--- src/rtl/hash_table_arbiter.sv ---
// Round-robin arbiter sharing one hash table among NUM_REQ requesters.
// One request is in flight at a time; each result is returned tagged with the owning requester id.
module hash_table_arbiter #(
  parameter int NUM_REQ    = 4,
  parameter int WIDTH      = 32,
  parameter int VALUE_SIZE = 32,
  localparam int ID_W      = $clog2(NUM_REQ)
) (
  input  logic                          clk,
  input  logic                          reset,
  input  logic [NUM_REQ-1:0]            req_valid,
  output logic [NUM_REQ-1:0]            req_ready,
  input  logic [2*NUM_REQ-1:0]          req_op,
  input  logic [WIDTH*NUM_REQ-1:0]      req_key,
  input  logic [VALUE_SIZE*NUM_REQ-1:0] req_value,
  output logic                          rsp_valid,
  input  logic                          rsp_ready,
  output logic [ID_W-1:0]               rsp_id,
  output logic                          rsp_hit,
  output logic                          rsp_success,
  output logic [VALUE_SIZE-1:0]         rsp_value,
  output logic [1:0]                    ht_operation,
  output logic [WIDTH-1:0]              ht_key,
  output logic [VALUE_SIZE-1:0]         ht_value_in,
  input  logic [VALUE_SIZE-1:0]         ht_value_out,
  input  logic                          ht_hit,
  input  logic                          ht_success,
  output logic [15:0]                   ops_done
);

  localparam logic [1:0] OP_LOOKUP = 2'b00;
  localparam logic [1:0] OP_NOP    = 2'b11;

  typedef enum logic [1:0] {
    S_IDLE,
    S_ISSUE,
    S_WAIT,
    S_RESP
  } state_t;

  state_t              state_reg;
  logic [ID_W-1:0]     rr_ptr_reg;
  logic [ID_W-1:0]     id_reg;
  logic [1:0]          op_reg;

  logic                grant_valid;
  logic [ID_W-1:0]     grant_id;
  logic [ID_W-1:0]     rr_ptr_next;
  logic [ID_W:0]       scan_sum;

  logic [1:0]            op_arr  [NUM_REQ];
  logic [WIDTH-1:0]      key_arr [NUM_REQ];
  logic [VALUE_SIZE-1:0] val_arr [NUM_REQ];

  generate
    for (genvar gi = 0; gi < NUM_REQ; gi++) begin : g_unpack
      assign op_arr[gi]  = req_op[2*gi +: 2];
      assign key_arr[gi] = req_key[WIDTH*gi +: WIDTH];
      assign val_arr[gi] = req_value[VALUE_SIZE*gi +: VALUE_SIZE];
    end
  endgenerate

  // Scan from the highest offset down so the entry closest to rr_ptr_reg wins.
  always_comb begin
    grant_valid = 1'b0;
    grant_id    = '0;
    scan_sum    = '0;
    for (int k = NUM_REQ - 1; k >= 0; k--) begin
      scan_sum = {1'b0, rr_ptr_reg} + (ID_W+1)'(k);
      if (scan_sum >= (ID_W+1)'(NUM_REQ)) begin
        scan_sum = scan_sum - (ID_W+1)'(NUM_REQ);
      end
      if (req_valid[scan_sum[ID_W-1:0]]) begin
        grant_valid = 1'b1;
        grant_id    = scan_sum[ID_W-1:0];
      end
    end
  end

  assign rr_ptr_next = (grant_id == ID_W'(NUM_REQ - 1)) ? '0 : grant_id + ID_W'(1);

  always_comb begin
    req_ready = '0;
    if (state_reg == S_IDLE && grant_valid) begin
      req_ready[grant_id] = 1'b1;
    end
  end

  always_ff @(posedge clk or posedge reset) begin
    if (reset) begin
      state_reg    <= S_IDLE;
      rr_ptr_reg   <= '0;
      id_reg       <= '0;
      op_reg       <= OP_NOP;
      ht_operation <= OP_NOP;
      ht_key       <= '0;
      ht_value_in  <= '0;
      rsp_valid    <= 1'b0;
      rsp_id       <= '0;
      rsp_hit      <= 1'b0;
      rsp_success  <= 1'b0;
      rsp_value    <= '0;
      ops_done     <= '0;
    end else begin
      case (state_reg)
        S_IDLE: begin
          if (grant_valid) begin
            id_reg     <= grant_id;
            op_reg     <= op_arr[grant_id];
            rr_ptr_reg <= rr_ptr_next;
            if (op_arr[grant_id] == OP_NOP) begin
              // A no-op request never touches the table.
              state_reg   <= S_RESP;
              rsp_valid   <= 1'b1;
              rsp_id      <= grant_id;
              rsp_hit     <= 1'b0;
              rsp_success <= 1'b0;
              rsp_value   <= '0;
            end else begin
              state_reg    <= S_ISSUE;
              ht_operation <= op_arr[grant_id];
              ht_key       <= key_arr[grant_id];
              ht_value_in  <= val_arr[grant_id];
            end
          end
        end
        S_ISSUE: begin
          ht_operation <= OP_NOP;
          state_reg    <= S_WAIT;
        end
        S_WAIT: begin
          // The table's registered result for our op is valid during this cycle.
          rsp_valid <= 1'b1;
          rsp_id    <= id_reg;
          if (op_reg == OP_LOOKUP) begin
            rsp_hit     <= ht_hit;
            rsp_success <= ht_hit;
            rsp_value   <= ht_value_out;
          end else begin
            rsp_hit     <= 1'b0;
            rsp_success <= ht_success;
            rsp_value   <= '0;
          end
          state_reg <= S_RESP;
        end
        S_RESP: begin
          if (rsp_ready) begin
            rsp_valid <= 1'b0;
            if (ops_done != 16'hFFFF) begin
              ops_done <= ops_done + 16'd1;
            end
            state_reg <= S_IDLE;
          end
        end
        default: state_reg <= S_IDLE;
      endcase
    end
  end

endmodule

--- config.mk ---
export PLATFORM = ihp-sg13g2
export DESIGN_NAME = hash_table_arbiter
export DESIGN_NICKNAME = d
export VERILOG_FILES = /design/src/rtl/hash_table_arbiter.sv
export SDC_FILE = /design/constraint.sdc
export NUM_CORES = 1
export LEC_CHECK = 0
export ABC_AREA = 1
export BUFFER_PORTS_ARGS = -buffer_cell sg13g2_buf_1
export CELL_PAD_IN_SITES_DETAIL_PLACEMENT = 1
export CELL_PAD_IN_SITES_GLOBAL_PLACEMENT = 1
export CORE_AREA = 20 20 213 216
export DETAILED_ROUTE_END_ITERATION = 7
export DIE_AREA = 0 0 233 236
export GPL_TIMING_DRIVEN = 0
export PLACE_DENSITY_LB_ADDON = 0.1
export SLEW_MARGIN = 10
export SYNTH_ARGS = -nofsm -noshare
export SYNTH_HDL_FRONTEND = slang
export SYNTH_SLANG_ARGS = --single-unit
--- constraint.sdc ---
create_clock -name clk -period 3.75 [get_ports clk]
set_input_delay 0.5625 -clock clk [delete_from_list [all_inputs] [get_ports clk]]
set_output_delay 0.5625 -clock clk [all_outputs]
set_load 0.005 [all_outputs]
--- ihp-sg13g2_excerpts/config.mk ---
# From ihp-sg13g2/config.mk (excerpt)
# A value set with ?= is a default, which the design's own settings replace.
export DONT_USE_CELLS += \
sg13g2_lgcp_1 \
sg13g2_sighold \
sg13g2_slgcp_1 \
sg13g2_dfrbp_2
export IO_PLACER_V ?= Metal2
export IO_PLACER_H ?= Metal3
export CORE_MARGIN ?= 17.5
export PLACE_DENSITY ?= 0.65
export MIN_ROUTING_LAYER    ?= Metal2
export MAX_ROUTING_LAYER    ?= Metal5
--- ihp-sg13g2_excerpts/tech.lef ---
# From ihp-sg13g2/lef/sg13g2_tech.lef (excerpt)
LAYER Metal2
  TYPE ROUTING ;
  DIRECTION VERTICAL ;
  PITCH 0.48 ;
  WIDTH 0.20 ;
END Metal2
LAYER Metal3
  TYPE ROUTING ;
  DIRECTION HORIZONTAL ;
  PITCH 0.42 ;
  WIDTH 0.20 ;
END Metal3
LAYER Metal4
  TYPE ROUTING ;
  DIRECTION VERTICAL ;
  PITCH 0.48 ;
  WIDTH 0.20 ;
END Metal4
LAYER Metal5
  TYPE ROUTING ;
  DIRECTION HORIZONTAL ;
  PITCH 0.42 ;
  WIDTH 0.20 ;
END Metal5
# From ihp-sg13g2/lef/sg13g2_stdcell.lef (excerpt)
SITE CoreSite
  CLASS CORE ;
  SIZE 0.48 BY 3.78 ;
END CoreSite
--- ihp-sg13g2_excerpts/setRC.tcl ---
# From ihp-sg13g2/setRC.tcl (excerpt)
# kohm/um and pF/um, for estimates until the routed wires are extracted.
set_layer_rc -layer Metal2 -resistance 2.53519E-03 -capacitance 1.69121E-04
set_layer_rc -layer Metal3 -resistance 1.54329E-03 -capacitance 1.82832E-04
set_layer_rc -layer Metal4 -resistance 6.31424E-04 -capacitance 1.66454E-04
set_layer_rc -layer Metal5 -resistance 6.84051E-04 -capacitance 8.57431E-05
set_wire_rc -signal -resistance 2.07259E-03 -capacitance 1.73072E-04
set_wire_rc -clock -resistance 2.48603E-03 -capacitance 1.44812E-04
--- ihp-sg13g2_excerpts/cells.lib ---
/* Parts of the Liberty data used for synthesis and timing (excerpt, values as in the source). It
   holds, for a selection of cell families, the type with the most total area after synthesis of the
   first run. It also covers part of the worst setup path after layout of the first run. Some of
   that path's arcs have their delay table, with only the index points near the path's slews and
   loads. Where several tables fit an arc's edges, the slowest sets its delay; tables that set no
   delay on this path are left out. Everything else is left out. */
/* ihp-sg13g2/lib/sg13g2_stdcell_typ_1p20V_25C.lib */
library (sg13g2_stdcell_typ_1p20V_25C) {
  delay_model : table_lookup;
  capacitive_load_unit (1,pf);
  leakage_power_unit : "1pW";
  time_unit : "1ns";
  voltage_unit : "1V";
  input_threshold_pct_fall : 50;
  input_threshold_pct_rise : 50;
  nom_temperature : 25;
  nom_voltage : 1.2;
  output_threshold_pct_fall : 50;
  output_threshold_pct_rise : 50;
  slew_lower_threshold_pct_fall : 20;
  slew_lower_threshold_pct_rise : 20;
  slew_upper_threshold_pct_fall : 80;
  slew_upper_threshold_pct_rise : 80;
  operating_conditions (sg13g2_stdcell_typ_1p20V_25C) {
    process : 1;
    temperature : 25;
    voltage : 1.2;
  }
  lu_table_template (TIMING_DELAY_7x7ds1) {
    variable_1 : input_net_transition;
    variable_2 : total_output_net_capacitance;
  }
  cell (sg13g2_a21oi_1) {
    area : 9.072;
    pin (Y) {
      direction : "output";
      function : "!((A1*A2)+B1)";
      timing () {
        related_pin : "B1";
        timing_sense : negative_unate;
        timing_type : combinational;
        when : "(A1 * !A2)";
        cell_rise (TIMING_DELAY_7x7ds1) {
          index_1 ("0.0186, 0.0966, 0.174");
          index_2 ("0.001, 0.0234, 0.039");
          values ( \
            "0.0442518, 0.177882, 0.26846", \
            "0.0714742, 0.213119, 0.303945", \
            "0.0880628, 0.246723, 0.338496" \
          );
        }
      }
    }
    pin (A1) {
      direction : "input";
      capacitance : 0.00301392;
      rise_capacitance : 0.00298592;
      fall_capacitance : 0.00304192;
    }
    pin (A2) {
      direction : "input";
      capacitance : 0.00304949;
      rise_capacitance : 0.00309582;
      fall_capacitance : 0.00300316;
    }
    pin (B1) {
      direction : "input";
      capacitance : 0.00287829;
      rise_capacitance : 0.0029488;
      fall_capacitance : 0.00280779;
    }
  }
  cell (sg13g2_a22oi_1) {
    area : 10.8486;
    cell_leakage_power : 138.865;
    pin (Y) {
      direction : "output";
      function : "!((A1*A2)+(B1*B2))";
    }
    pin (A1) {
      direction : "input";
      capacitance : 0.00310361;
      rise_capacitance : 0.00308057;
      fall_capacitance : 0.00312665;
    }
    pin (A2) {
      direction : "input";
      capacitance : 0.00309569;
      rise_capacitance : 0.00314706;
      fall_capacitance : 0.00304433;
    }
    pin (B1) {
      direction : "input";
      capacitance : 0.00303787;
      rise_capacitance : 0.00317505;
      fall_capacitance : 0.0029007;
    }
    pin (B2) {
      direction : "input";
      capacitance : 0.00301539;
      rise_capacitance : 0.00307879;
      fall_capacitance : 0.002952;
    }
  }
  cell (sg13g2_and2_1) {
    area : 9.072;
    cell_leakage_power : 137.61;
    pin (X) {
      direction : "output";
      function : "(A*B)";
    }
    pin (A) {
      direction : "input";
      capacitance : 0.00254256;
      rise_capacitance : 0.00254437;
      fall_capacitance : 0.00254074;
    }
    pin (B) {
      direction : "input";
      capacitance : 0.00253612;
      rise_capacitance : 0.0025895;
      fall_capacitance : 0.00248274;
    }
  }
  cell (sg13g2_buf_8) {
    area : 23.5872;
    pin (X) {
      direction : "output";
      function : "A";
      timing () {
        related_pin : "A";
        timing_sense : positive_unate;
        timing_type : combinational;
        cell_rise (TIMING_DELAY_7x7ds1) {
          index_1 ("0.0186, 0.0966, 0.174, 0.3294, 0.6408, 1.263");
          index_2 ("0.001, 0.1872");
          values ( \
            "0.0558704, 0.128711", \
            "0.0936785, 0.167695", \
            "0.118276, 0.194256", \
            "0.153844, 0.234287", \
            "0.202884, 0.292883", \
            "0.269509, 0.377137" \
          );
        }
      }
    }
    pin (A) {
      direction : "input";
      capacitance : 0.00856578;
      rise_capacitance : 0.00870885;
      fall_capacitance : 0.00842272;
    }
  }
  cell (sg13g2_dfrbpq_1) {
    area : 48.9888;
    cell_leakage_power : 510.516;
    pin (Q) {
      direction : "output";
      function : "IQ";
      timing () {
        related_pin : "CLK";
        timing_sense : non_unate;
        timing_type : rising_edge;
        cell_rise (TIMING_DELAY_7x7ds1) {
          index_1 ("0.0186, 0.0966, 0.174");
          index_2 ("0.001, 0.0234");
          values ( \
            "0.156312, 0.221556", \
            "0.193883, 0.259702", \
            "0.219552, 0.28525" \
          );
        }
      }
    }
    pin (CLK) {
      direction : "input";
      capacitance : 0.00276968;
      rise_capacitance : 0.00296935;
      fall_capacitance : 0.00253673;
    }
    pin (D) {
      direction : "input";
      capacitance : 0.00141962;
      rise_capacitance : 0.00140953;
      fall_capacitance : 0.00142972;
    }
    pin (RESET_B) {
      direction : "input";
      capacitance : 0.00508666;
      rise_capacitance : 0.00509659;
      fall_capacitance : 0.00507838;
    }
    ff (IQ,IQN) {
      clear : "RESET_B'";
      clocked_on : "CLK";
      next_state : "D";
    }
  }
  cell (sg13g2_nand2_1) {
    area : 7.2576;
    cell_leakage_power : 81.2456;
    pin (Y) {
      direction : "output";
      function : "!(A*B)";
    }
    pin (A) {
      direction : "input";
      capacitance : 0.00288593;
      rise_capacitance : 0.00292764;
      fall_capacitance : 0.00284422;
    }
    pin (B) {
      direction : "input";
      capacitance : 0.00297812;
      rise_capacitance : 0.00309603;
      fall_capacitance : 0.0028602;
    }
  }
  cell (sg13g2_nand2_2) {
    area : 10.8864;
    pin (Y) {
      direction : "output";
      function : "!(A*B)";
      timing () {
        related_pin : "A";
        timing_sense : negative_unate;
        timing_type : combinational;
        cell_rise (TIMING_DELAY_7x7ds1) {
          index_1 ("0.0186, 0.0966");
          index_2 ("0.001, 0.0468");
          values ( \
            "0.0204448, 0.0866931", \
            "0.0389719, 0.129352" \
          );
        }
      }
    }
    pin (A) {
      direction : "input";
      capacitance : 0.00559162;
      rise_capacitance : 0.00568422;
      fall_capacitance : 0.00549903;
    }
    pin (B) {
      direction : "input";
      capacitance : 0.00571313;
      rise_capacitance : 0.00595231;
      fall_capacitance : 0.00547395;
    }
  }
  cell (sg13g2_nor2_1) {
    area : 7.2576;
    cell_leakage_power : 82.9235;
    pin (Y) {
      direction : "output";
      function : "!(A+B)";
      timing () {
        related_pin : "B";
        timing_sense : negative_unate;
        timing_type : combinational;
        cell_fall (TIMING_DELAY_7x7ds1) {
          index_1 ("0.174, 0.3294, 0.6408");
          index_2 ("0.001, 0.0234, 0.039");
          values ( \
            "0.0545436, 0.154157, 0.198188", \
            "0.0688692, 0.205559, 0.262306", \
            "0.0873237, 0.280785, 0.358076" \
          );
        }
      }
    }
    pin (A) {
      direction : "input";
      capacitance : 0.00304068;
      rise_capacitance : 0.00301218;
      fall_capacitance : 0.00306918;
    }
    pin (B) {
      direction : "input";
      capacitance : 0.00291906;
      rise_capacitance : 0.00299277;
      fall_capacitance : 0.00284534;
    }
  }
  cell (sg13g2_nor3_1) {
    area : 9.072;
    pin (Y) {
      direction : "output";
      function : "!(A+B+C)";
      timing () {
        related_pin : "C";
        timing_sense : negative_unate;
        timing_type : combinational;
        cell_fall (TIMING_DELAY_7x7ds1) {
          index_1 ("0.0186, 0.0966, 0.174");
          index_2 ("0.001, 0.0234");
          values ( \
            "0.0238641, 0.073307", \
            "0.0474234, 0.119443", \
            "0.0598103, 0.153787" \
          );
        }
      }
    }
    pin (A) {
      direction : "input";
      capacitance : 0.00301098;
      rise_capacitance : 0.00297013;
      fall_capacitance : 0.00305182;
    }
    pin (B) {
      direction : "input";
      capacitance : 0.00302226;
      rise_capacitance : 0.00301265;
      fall_capacitance : 0.00303188;
    }
    pin (C) {
      direction : "input";
      capacitance : 0.00289876;
      rise_capacitance : 0.00297618;
      fall_capacitance : 0.00282134;
    }
  }
}
======== The excerpt's cells in the synthesized netlist of the first run ========
cells by type
  cell type         number  area (um^2)
  dfrbpq_1          127     6221.6
  a22oi_1           128     1388.6
  nor2_1            88      638.7
  nand2_1           87      631.4
  a21oi_1           68      616.9
  and2_1            65      589.7
  buf_8             18      424.6
  nand2_2           21      228.6
  nor3_1            5       45.4
  other types (17)  197     1681.9
  all cells         804     12467.3

======== Slew, load and delay along the final worst setup path of the first run ========
With extracted wires. A load is pins plus wire; the timer also models wire resistance, so a delay can differ from the table's value at that load.
launch
  path kind ............................... reg-to-reg
  launch clock arrival .................... 0.3616 ns
arc by arc
  cell type  timing arc  edge in and out  wire delay to the input (ns)  input slew (ns)  fanout  load capacitance (pF)  cell delay (ns)
  dfrbpq_1   CLK to Q    rise to rise     0.0000                        0.0222           1       0.0093                 0.1821
  buf_8      A to X      rise to rise     0.0001                        0.0473           3       0.0127                 0.0744
  buf_1      A to X      rise to rise     0.0001                        0.0212           8       0.0622                 0.2240
  nand2_1    B to Y      rise to fall     0.0007                        0.2570           2       0.0076                 0.1253
  nand2_1    B to Y      fall to rise     0.0001                        0.0811           2       0.0118                 0.0844
  nor2_2     B to Y      rise to fall     0.0001                        0.0686           2       0.0080                 0.0446
  nor2_1     A to Y      fall to rise     0.0001                        0.0440           1       0.0035                 0.0643
  nand2_1    A to Y      rise to fall     0.0000                        0.0517           2       0.0076                 0.0700
  nand2_1    A to Y      fall to rise     0.0001                        0.0584           1       0.0036                 0.0421
  nand2_1    A to Y      rise to fall     0.0000                        0.0322           1       0.0062                 0.0568
  nand2_2    A to Y      fall to rise     0.0000                        0.0734           3       0.0240                 0.0751
  buf_8      A to X      rise to rise     0.0004                        0.0689           3       0.0154                 0.0859
  buf_1      A to X      rise to rise     0.0000                        0.0234           8       0.0367                 0.1545
  nor3_1     C to Y      rise to fall     0.0002                        0.1550           1       0.0036                 0.0672
  nor2_1     A to Y      fall to rise     0.0000                        0.0450           2       0.0105                 0.1067
  nand3_1    B to Y      rise to fall     0.0001                        0.1027           3       0.0194                 0.1996
  nand2_2    B to Y      fall to rise     0.0003                        0.1865           2       0.0254                 0.1206
  buf_8      A to X      rise to rise     0.0008                        0.0924           3       0.0262                 0.1015
  buf_1      A to X      rise to rise     0.0002                        0.0292           8       0.0936                 0.3140
  buf_8      A to X      rise to rise     0.0018                        0.3834           3       0.0155                 0.1687
  buf_1      A to X      rise to rise     0.0002                        0.0382           8       0.0453                 0.1843
  nor2_1     B to Y      rise to fall     0.0009                        0.1893           1       0.0037                 0.0683
  a21oi_1    B1 to Y     fall to rise     0.0000                        0.0478           1       0.0064                 0.0874
end of the path
  arrival ................................. 3.0697 ns
  required time ........................... 3.9795 ns
  setup slack ............................. 0.9098 ns

==> run_results.csv, run 1 <==
group,metric,value,unit
critical_path,crit_fanout,8,
sta,setup_viol,0,
grt,grt_max_degree,17,
cts,cts_tree,"built",
finish,multi_input_area,5130,µm²
flow_run,cap_violations,0,
drt,initialDrtViolationCount,392,
critical_path,required,3980,ps
drt,vias,7797,
sta,post-route-period-util,75.7,%
sta,tightestPinTransition,383,ps
cts,root_buffer,"buf_8",
finish,seqCellArea,6220,µm²
sta,maxSlewViolCount,0,
cts,cts.sinks,127,
die,tap_cells,0,
finish,fill_cells,2749,
drt,wirelength,48300,µm
cts,clock_path_buffers,3,
synthesis,yosysWarnings,1,
cts,clk_pin_slew,20,ps
drt,drc,0,
grt,antenna_found_initial,0,
finish,top_regs,"ht_key x32, ht_value_in x32, rsp_value x32",
outcome,violations,"fanout limit",
finish,syn_to_final_growth,41.3,%
finish,drive_gt1_share,8.04,%
placement,dp_cells,1306,
hold_path,holdCritPathClass,"reg -> reg",
drt,drt.antenna.violating_nets,0,
grt,grt_pass1_wl,68700,µm
finish,final_nets,1662,
critical_path,worstSetupStartpointType,"flip-flop",
sta,min_period,2840,ps
cts,cts.hold.buffers_added,0,
synthesis,syn_avg_cell_area,15.5,µm²
critical_path,critPathKind,"reg -> reg",
sta,drv_fanout,1,
cts,h-tree-depth,5,
critical_path,crit_arrival,3070,ps
synthesis,synth_fp_nets,1109,
placement,port_buffers,427,
finish,final_common_cell,"buf_1",
die,die_w,233,µm
placement,place.gp.congestion,0.624,
critical_path,crit_chain,"buf_8, buf_1, nand2_1, nand2_1, nor2_2, nor2_1, nand2_1, nand2_1, nand2_1, nand2_2, buf_8, buf_1, nor3_1, nor2_1, nand3_1, nand2_2, buf_8, buf_1, buf_8, buf_1, nor2_1, a21oi_1",
outcome,status,"complete, but fails checks",
finish,final_cell_mix,"buf_1, a22oi_1, dfrbpq_1",
synthesis,yosys_register_bits,127,
critical_path,worstSetupEndpointType,"flip-flop",
sta,fmax,0.352,GHz
critical_path,cpMaxStageDelayCell,"buf_1",
die,dieArea,55000,µm²
sta,max_slew_margin,84.7,%
die,die_h,236,µm
cts,ctsResizeCount,0,
critical_path,critPathMaxStageDelay,310,ps
critical_path,critPathMostFrequentCell,"nand2_1",
cts,cts_buffers,49,
drt,drt_first_pass_iters,4,
synthesis,synth_area,12500,µm²
critical_path,r2r_setup_slack,910,ps
die,core,37100,µm²
synthesis,netlist_instances,804,
placement,dp_hpwl,41100,µm
die,initial_utilization,33.6,%
sta,grt_setup_unrepaired,"false",
die,rows,51,
finish,instances_no_fill,1356,
grt,grt_overflow,0,
cts,postCtsSetupBuffers,0,
grt,grt_pass1_vias,8431,
sta,finalHoldViolations,0,
cts,clk_latency,370,ps
drt,post_drt_wl_per_cell,35.6,µm
synthesis,synth_cell_types,26,
drt,vias_per_cell,5.75,
synthesis,seq_area_frac_synth,49.9,%
die,io_pins,428,
sta,skew,5.34,ps
critical_path,path_delay_family,"buffers and inverters",
finish,n_antenna_cell,0,
grt,track_usage,11.4,%
critical_path,critPathBufInv,8,
[routing by layer]
metal / share of wire, % / track usage, % / wire, µm
Metal3: 45 / 18.5 / 22000
Metal5: 0 / 0 / 0
Metal2: 52 / 28.3 / 25000
Metal4: 2.8 / 0.0966 / 1350
[synthesized netlist by cell type, drive strengths merged]
cell type / number / area [µm²]
a22oi: 128 / 1390
dfrbpq: 127 / 6220
nand2: 108 / 860
nor2: 95 / 715
a21oi: 69 / 631
inv: 66 / 374
and2: 65 / 590
buf: 53 / 744
o21ai: 52 / 472
xnor2: 14 / 203
nor2b: 9 / 85.3
nand3: 8 / 72.6
nor3: 5 / 45.4
a21o: 2 / 25.4
xor2: 2 / 29.0
nand4: 1 / 10.9
[cells by family (layout without fill, tap and decap cells)]
family,Yosys count,count (layout),share of synthesized area (%)
DFF,127,127,49.9
xor gates and xnor gates,16,16,1.86
AOI/OAI and AO/OA,251,251,20.2
and+or+nand+nor,291,291,19.1
buffers and inverters,119,671,8.96
[worst paths after layout]
path | startpoint | endpoint | depth (start not counted)
hold reg to reg | rsp_value[25] | rsp_value[25] | 2
min in group asynchronous | reset | ops_done[3] | 3
hold / removal | rsp_value[25] | rsp_value[25] | 2
setup reg to reg | rr_ptr_reg[0] | ht_key[20] | 22
max in group asynchronous | reset | ht_key[22] | 7
setup / recovery | rr_ptr_reg[0] | ht_key[20] | 22
[cell type report]
cell class / instances / area share (%)
Sequential cell: 127 / 35.3
Buffer: 53 / 4.22
Timing Repair Buffer: 502 / 20.7
Clock buffer: 49 / 8.53
Multi-Input combinational cell: 558 / 29.1
Clock inverter: 1 / 0.0309
Inverter: 66 / 2.12
[worst reg2reg max path, delay by kind of cell, from the launching register on]
kind | cells | stage delay [ps]
buffers and inverters | 8 | 1290
flip-flops | 1 | 180
AO/OA/AOI/OAI | 1 | 90
AND/OR/NAND/NOR | 13 | 1130
[stage by stage]
step	worst slack, ps	hold WS, ps	setup TNS [ps]	area [µm²]	utilization [%]
after global routing	598	306	0	17600	47.5
after global placement	-353	275	-37100	15600	42.0
after floorplan	807	266	0	12500	-
after CTS	869	290	0	17600	47.5
final	910	286	0	17600	47.5
after detailed placement	755	282	0	16100	43.4
Power of run 1 is left out: the tool's default activity adds up to more than one toggle a clock period on the data nets, which glitch-free logic cannot reach.
==> run 2: changes to the inputs <==
CORE_AREA = 20 20 222 225   (was 20 20 213 216)
DIE_AREA = 0 0 242 245   (was 0 0 233 236)
clock period = 2.45 ns   (was 3.75 ns; I/O delays follow)
==> run_results.csv, run 2 (same netlist as run 1, synthesis figures left out) <==
group,metric,value,unit
placement,dp_hpwl,41300,µm
finish,top_regs,"ht_key x32, ht_value_in x32, rsp_value x32",
critical_path,worstSetupStartpointType,"flip-flop",
grt,grt_pass1_vias,8380,
sta,post-route-period-util,90.8,%
sta,max_slew_margin,89.2,%
sta,maxSlewViolCount,0,
outcome,status,"complete, but fails checks",
die,rows,53,
cts,cts_tree,"built",
sta,fmax,0.450,GHz
finish,seqCellArea,6220,µm²
critical_path,crit_fanout,8,
die,core,40400,µm²
finish,post-route-util,43.9,%
drt,initialDrtViolationCount,368,
cts,clk_pin_slew,20,ps
sta,skew,2.43,ps
critical_path,crit_chain,"buf_8, buf_4, inv_8, nand2_2, nand2_2, nand2_2, nand2_1, inv_1, nand2_1, nand2_1, nand2_2, buf_8, buf_2, nor2_1, buf_2, buf_4, buf_1, buf_2, a22oi_1, and2_1, a21oi_1",
drt,wirelength,48500,µm
finish,multi_input_area,5130,µm²
critical_path,critPathBufInv,10,
placement,place.gp.congestion,0.601,
grt,grt_max_degree,17,
critical_path,path_delay_family,"buffers and inverters",
finish,fill_cells,2968,
drt,drc,0,
die,die_h,245,µm
die,tap_cells,0,
drt,vias,7780,
die,io_pins,428,
grt,track_usage,10.6,%
cts,clk_latency,370,ps
drt,post_drt_wl_per_cell,35.7,µm
finish,n_antenna_cell,0,
flow_run,cap_violations,0,
drt,drt.antenna.violating_nets,0,
hold_path,holdCritPathClass,"in -> reg",
grt,grt_pass1_wl,68900,µm
sta,min_period,2220,ps
placement,dp_slack,-482,ps
sta,drv_fanout,1,
die,initial_utilization,30.9,%
drt,metal4_length,925,µm
outcome,violations,"fanout limit",
drt,vias_per_cell,5.72,
cts,h-tree-depth,5,
critical_path,cpMaxStageDelayCell,"dfrbpq_1",
finish,syn_to_final_growth,42.3,%
finish,final_cell_mix,"buf_1, a22oi_1, dfrbpq_1",
grt,antenna_found_initial,0,
cts,clock_path_buffers,3,
cts,root_buffer,"buf_8",
drt,wl_metal2,25000,µm
critical_path,crit_arrival,2460,ps
cts,cts_buffers,49,
finish,drive_gt1_share,10.3,%
die,dieArea,59300,µm²
critical_path,critPathKind,"reg -> reg",
critical_path,critPathMaxStageDelay,180,ps
grt,grt_overflow,0,
drt,drt_first_pass_iters,4,
sta,tightestPinTransition,270,ps
sta,grt_setup_unrepaired,"true",
sta,setup_ws,225,ps
critical_path,critPathMostFrequentCell,"nand2_2",
finish,final_nets,1665,
sta,hold-worst-slack,168,ps
critical_path,worstSetupEndpointType,"flip-flop",
finish,final_common_cell,"buf_1",
sta,finalHoldViolations,0,
die,die_w,242,µm
drt,wl_metal3,22500,µm
cts,cts.sinks,127,
sta,setup_viol,0,
placement,port_buffers,427,
critical_path,required,2680,ps
==> run 2: metal layers <==
| metal | track usage [%] | up-vias | share of wire (%) |
|---|---|---|---|
| Metal1 | - | 3958 | - |
| Metal5 | 0 | - | 0 |
| Metal2 | 25.9 | 3715 | 52 |
| Metal4 | 0 | 0 | 1.9 |
| Metal3 | 17.4 | 107 | 46 |
==> run 2: area by class of cell <==
class                      instances  share of cell area, %
timing repair buffer             505                   21.2
clock inverter                     1                 0.0307
inverter                          66                   2.13
sequential                       127                   35.1
multi-input combinational        558                   28.9
clock buffer                      49                   8.47
buffer                            53                   4.19
==> run 2: timing repair <==
action,4_1_cts,5_1_grt
gates resized for setup,17,21
setup buffers,2,0
hold buffers,0,0
pin swaps,2,0
setup endpoints to repair,70,97
==> run 2: worst min-delay path, cell delays in order <==
cell and delay [ps]:
buf_1 50, inv_1 30, o21ai_1 50
==> run 2: stage by stage <==
| step | TNS, ps | instance area [µm²] | instances |
|---|---|---|---|
| final | 0 | 17800 | 1359 |
| after global routing | -5.04 | 17800 | 1359 |
| after CTS | 0 | 17700 | 1359 |
| after detailed placement | -25170 | 16100 | 1307 |
| after global placement | 0 | 15600 | 1231 |
| after floorplan | 0 | 12500 | 804 |
==> run 2: worst paths after layout <==
check,startpoint,endpoint,slack [ps],depth (start not counted)
setup / recovery,rr_ptr_reg[0],ht_value_in[27],230,21
hold / removal,ht_value_out[4],rsp_value[4],170,3
setup reg to reg,rr_ptr_reg[0],ht_value_in[27],230,21
hold reg to reg,rsp_value[23],rsp_value[23],280,2
max in group asynchronous,reset,ht_key[20],1320,6
min in group asynchronous,reset,ops_done[3],420,3
Power of run 2 is left out for the same reason.
==> run 3: changes to the inputs <==
ABC_AREA = not set   (was 1)
CORE_AREA = 20 20 218 221   (was 20 20 222 225)
DIE_AREA = 0 0 238 241   (was 0 0 242 245)
==> run_results.csv, run 3 <==
group,metric,value,unit
outcome,status,"complete, but fails checks",
outcome,violations,"fanout limit",
critical_path,crit_chain,"nand2_2, a221oi_1, nor2_2, buf_8, buf_2, mux4_1, a21oi_2, buf_8, buf_4, buf_16, buf_1, mux2_1",
placement,dp_hpwl,35400,µm
power_and_ir_drop,p_leak,1.35,µW
power_and_ir_drop,peakVddDrop,0.00781,V
die,die_h,241,µm
sta,setup_tns,0,ps
drt,initialDrtViolationCount,211,
grt,grt_pass1_vias,7251,
die,io_pins,428,
die,initial_utilization,32.9,%
cts,cts.sinks,127,
critical_path,worstSetupEndpointType,"flip-flop",
drt,drt.antenna.violating_nets,0,
critical_path,path_delay_family,"buffers and inverters",
sta,finalHoldViolations,0,
grt,grt_overflow,0,
drt,vias_per_cell,5.77,
synthesis,yosysTopAreaCell,"dfrbpq_1",
finish,drive_gt1_share,8.11,%
critical_path,critPathMostFrequentCell,"buf_8",
placement,dpl_cell_area,16300,µm²
synthesis,netlist_instances,532,
cts,clk_pin_slew,20,ps
synthesis,synth_compound_area_share,7.32,%
die,core,38900,µm²
sta,fmax,0.450,GHz
grt,antenna_found_initial,0,
cts,cts_tree,"built",
placement,port_buffers,427,
synthesis,synth_fp_nets,837,
sta,skew,4.88,ps
sta,min_period,2220,ps
drt,drt_first_pass_iters,4,
finish,top_regs,"ht_key x32, ht_value_in x32, rsp_value x32",
die,rows,52,
synthesis,synth.area.top_cells,"dfrbpq_1, mux4_1, mux2_1, a22oi_1, o21ai_1",
finish,syn_to_final_growth,40.2,%
synthesis,yosysTopAreaCellShare,48.6,%
drt,vias,6195,
synthesis,synth_cell_types,35,
critical_path,crit_fanout,8,
synthesis,synth_ff_type,"dfrbpq_1",
synthesis,yosys.area_share.simple,6.72,%
grt,grt_max_degree,17,
placement,place.gp.congestion,0.663,
flow_run,cap_violations,0,
finish,fill_cells,2598,
synthesis,synth_mux_area_share,29.6,%
sta,post-route-period-util,90.7,%
hold_path,holdCritPathClass,"in -> reg",
finish,final_common_cell,"buf_1",
synthesis,seq_area_frac_synth,48.6,%
sta,maxSlewViolCount,0,
cts,root_buffer,"buf_8",
drt,wirelength,41700,µm
power_and_ir_drop,powerDensity,589,nW/µm²
critical_path,worstSetupStartpointType,"flip-flop",
sta,drv_fanout,1,
synthesis,yosys-top-cells-count,"dfrbpq_1, mux4_1, mux2_1, nand2_1, o21ai_1",
synthesis,yosysMostFrequentCell,"dfrbpq_1",
synthesis,syn_avg_cell_area,24.0,µm²
synthesis,yosysWarnings,1,
critical_path,cpMaxStageDelayCell,"mux4_1",
drt,post_drt_wl_per_cell,38.8,µm
finish,n_antenna_cell,0,
die,tap_cells,0,
die,die_w,238,µm
cts,h-tree-depth,5,
sta,tightestPinTransition,521,ps
critical_path,critPathMaxStageDelay,290,ps
critical_path,crit_arrival,2470,ps
cts,cts_buffers,49,
synthesis,yosys_register_bits,127,
critical_path,required,2690,ps
grt,track_usage,9.48,%
cts,clk_latency,370,ps
synthesis,synth_area,12800,µm²
grt,grt_pass1_wl,59400,µm
cts,clock_path_buffers,3,
finish,final_area,17900,µm²
sta,grt_setup_unrepaired,"false",
finish,final_cell_mix,"buf_1, dfrbpq_1, mux4_1",
synthesis,synth_comb_area_leader,"multiplexers",
sta,setup_viol,0,
die,dieArea,57400,µm²
finish,final_nets,1379,
drt,drc,0,
sta,max_slew_margin,79.2,%
synthesis,synth_xor_area_share,1.70,%
critical_path,critPathKind,"reg -> reg",
critical_path,critPathBufInv,6,
==> run 3: changes by cell type after synthesis, sizes merged, moves of 62 or more <==
cell	change
and2	-62
mux4	+68
a22oi	-91
mux2	+66
nor2	-77
a21oi	-63
==> run 3: cell type report <==
type	instances	area (µm²)	share of cell area, %
Inverter	21	116	0.647
Sequential cell	127	6220	34.7
Timing Repair Buffer	491	3620	20.2
Clock buffer	49	1500	8.38
Buffer	42	651	3.63
Clock inverter	1	5.44	0.0303
Multi-Input combinational cell	342	5820	32.4
==> run 3: stage by stage <==
step	hold slack [ps]	utilization (%)	setup WS (ps)	cells	power (µW)
global placement	272	40.9	161	959	7760
global route	175	46.1	10.1	1073	11100
detailed placement	276	42.1	-703	1022	7920
finish	200	46.1	227	1073	10600
floorplan	263	-	762	532	6570
CTS	173	46.1	42.8	1073	10700
==> run 3: report_power, final <==
group	switching, µW	internal [µW]	total, µW
Combinational	1510	1940	3450
Clock	780	1930	2710
Sequential	326	4070	4390
==> run 3: final timing paths <==
check,endpoint,slack (ps),start,cells past startpoint
min in group asynchronous,ht_key[27],520,reset,4
setup reg to reg,ht_key[0],230,rr_ptr_reg[1],12
hold reg to reg,op_reg[0],280,op_reg[0],2
setup / recovery,ht_key[0],230,rr_ptr_reg[1],12
hold / removal,rsp_value[26],200,ht_value_out[26],3
max in group asynchronous,ht_value_in[1],1350,reset,6
==> run 3: cell families (layout without fill, tap and decap cells) <==
| group | after synthesis | in the layout |
|---|---|---|
| AO/OA/AOI/OAI | 92 | 92 |
| flip-flops | 127 | 127 |
| AND/OR/NAND/NOR | 101 | 101 |
| XOR/XNOR | 15 | 15 |
| multiplexers | 134 | 134 |
| buffers and inverters | 63 | 604 |
==> run 3: worst register-to-register path, stage delays in order (launching register included) <==
cell      delay, ps
dfrbpq_2        210
nand2_2          60
a221oi_1        210
nor2_2          130
buf_8           100
buf_2           160
mux4_1          290
a21oi_2         100
buf_8           100
buf_4           190
buf_16          120
buf_1           220
mux2_1          210
==> run 3: repair_timing <==
action	4_1_cts	5_1_grt
resized for setup	11	5
setup buffers	1	0
cloned	0	0
hold buffers	0	0
setup endpoints to repair	66	51
==> run 3: layer usage <==
metal / track usage, % / part of all wire, % / up-vias / routed length [µm]
Metal5: 0 / 0.20 / - / 85
Metal2: 22.7 / 52 / 2861 / 21500
Metal4: 0.168 / 1.4 / 2 / 592
Metal3: 15.8 / 47 / 53 / 19500
Metal1: - / - / 3279 / -
No activity file was read; power rests on OpenSTA's default activity.
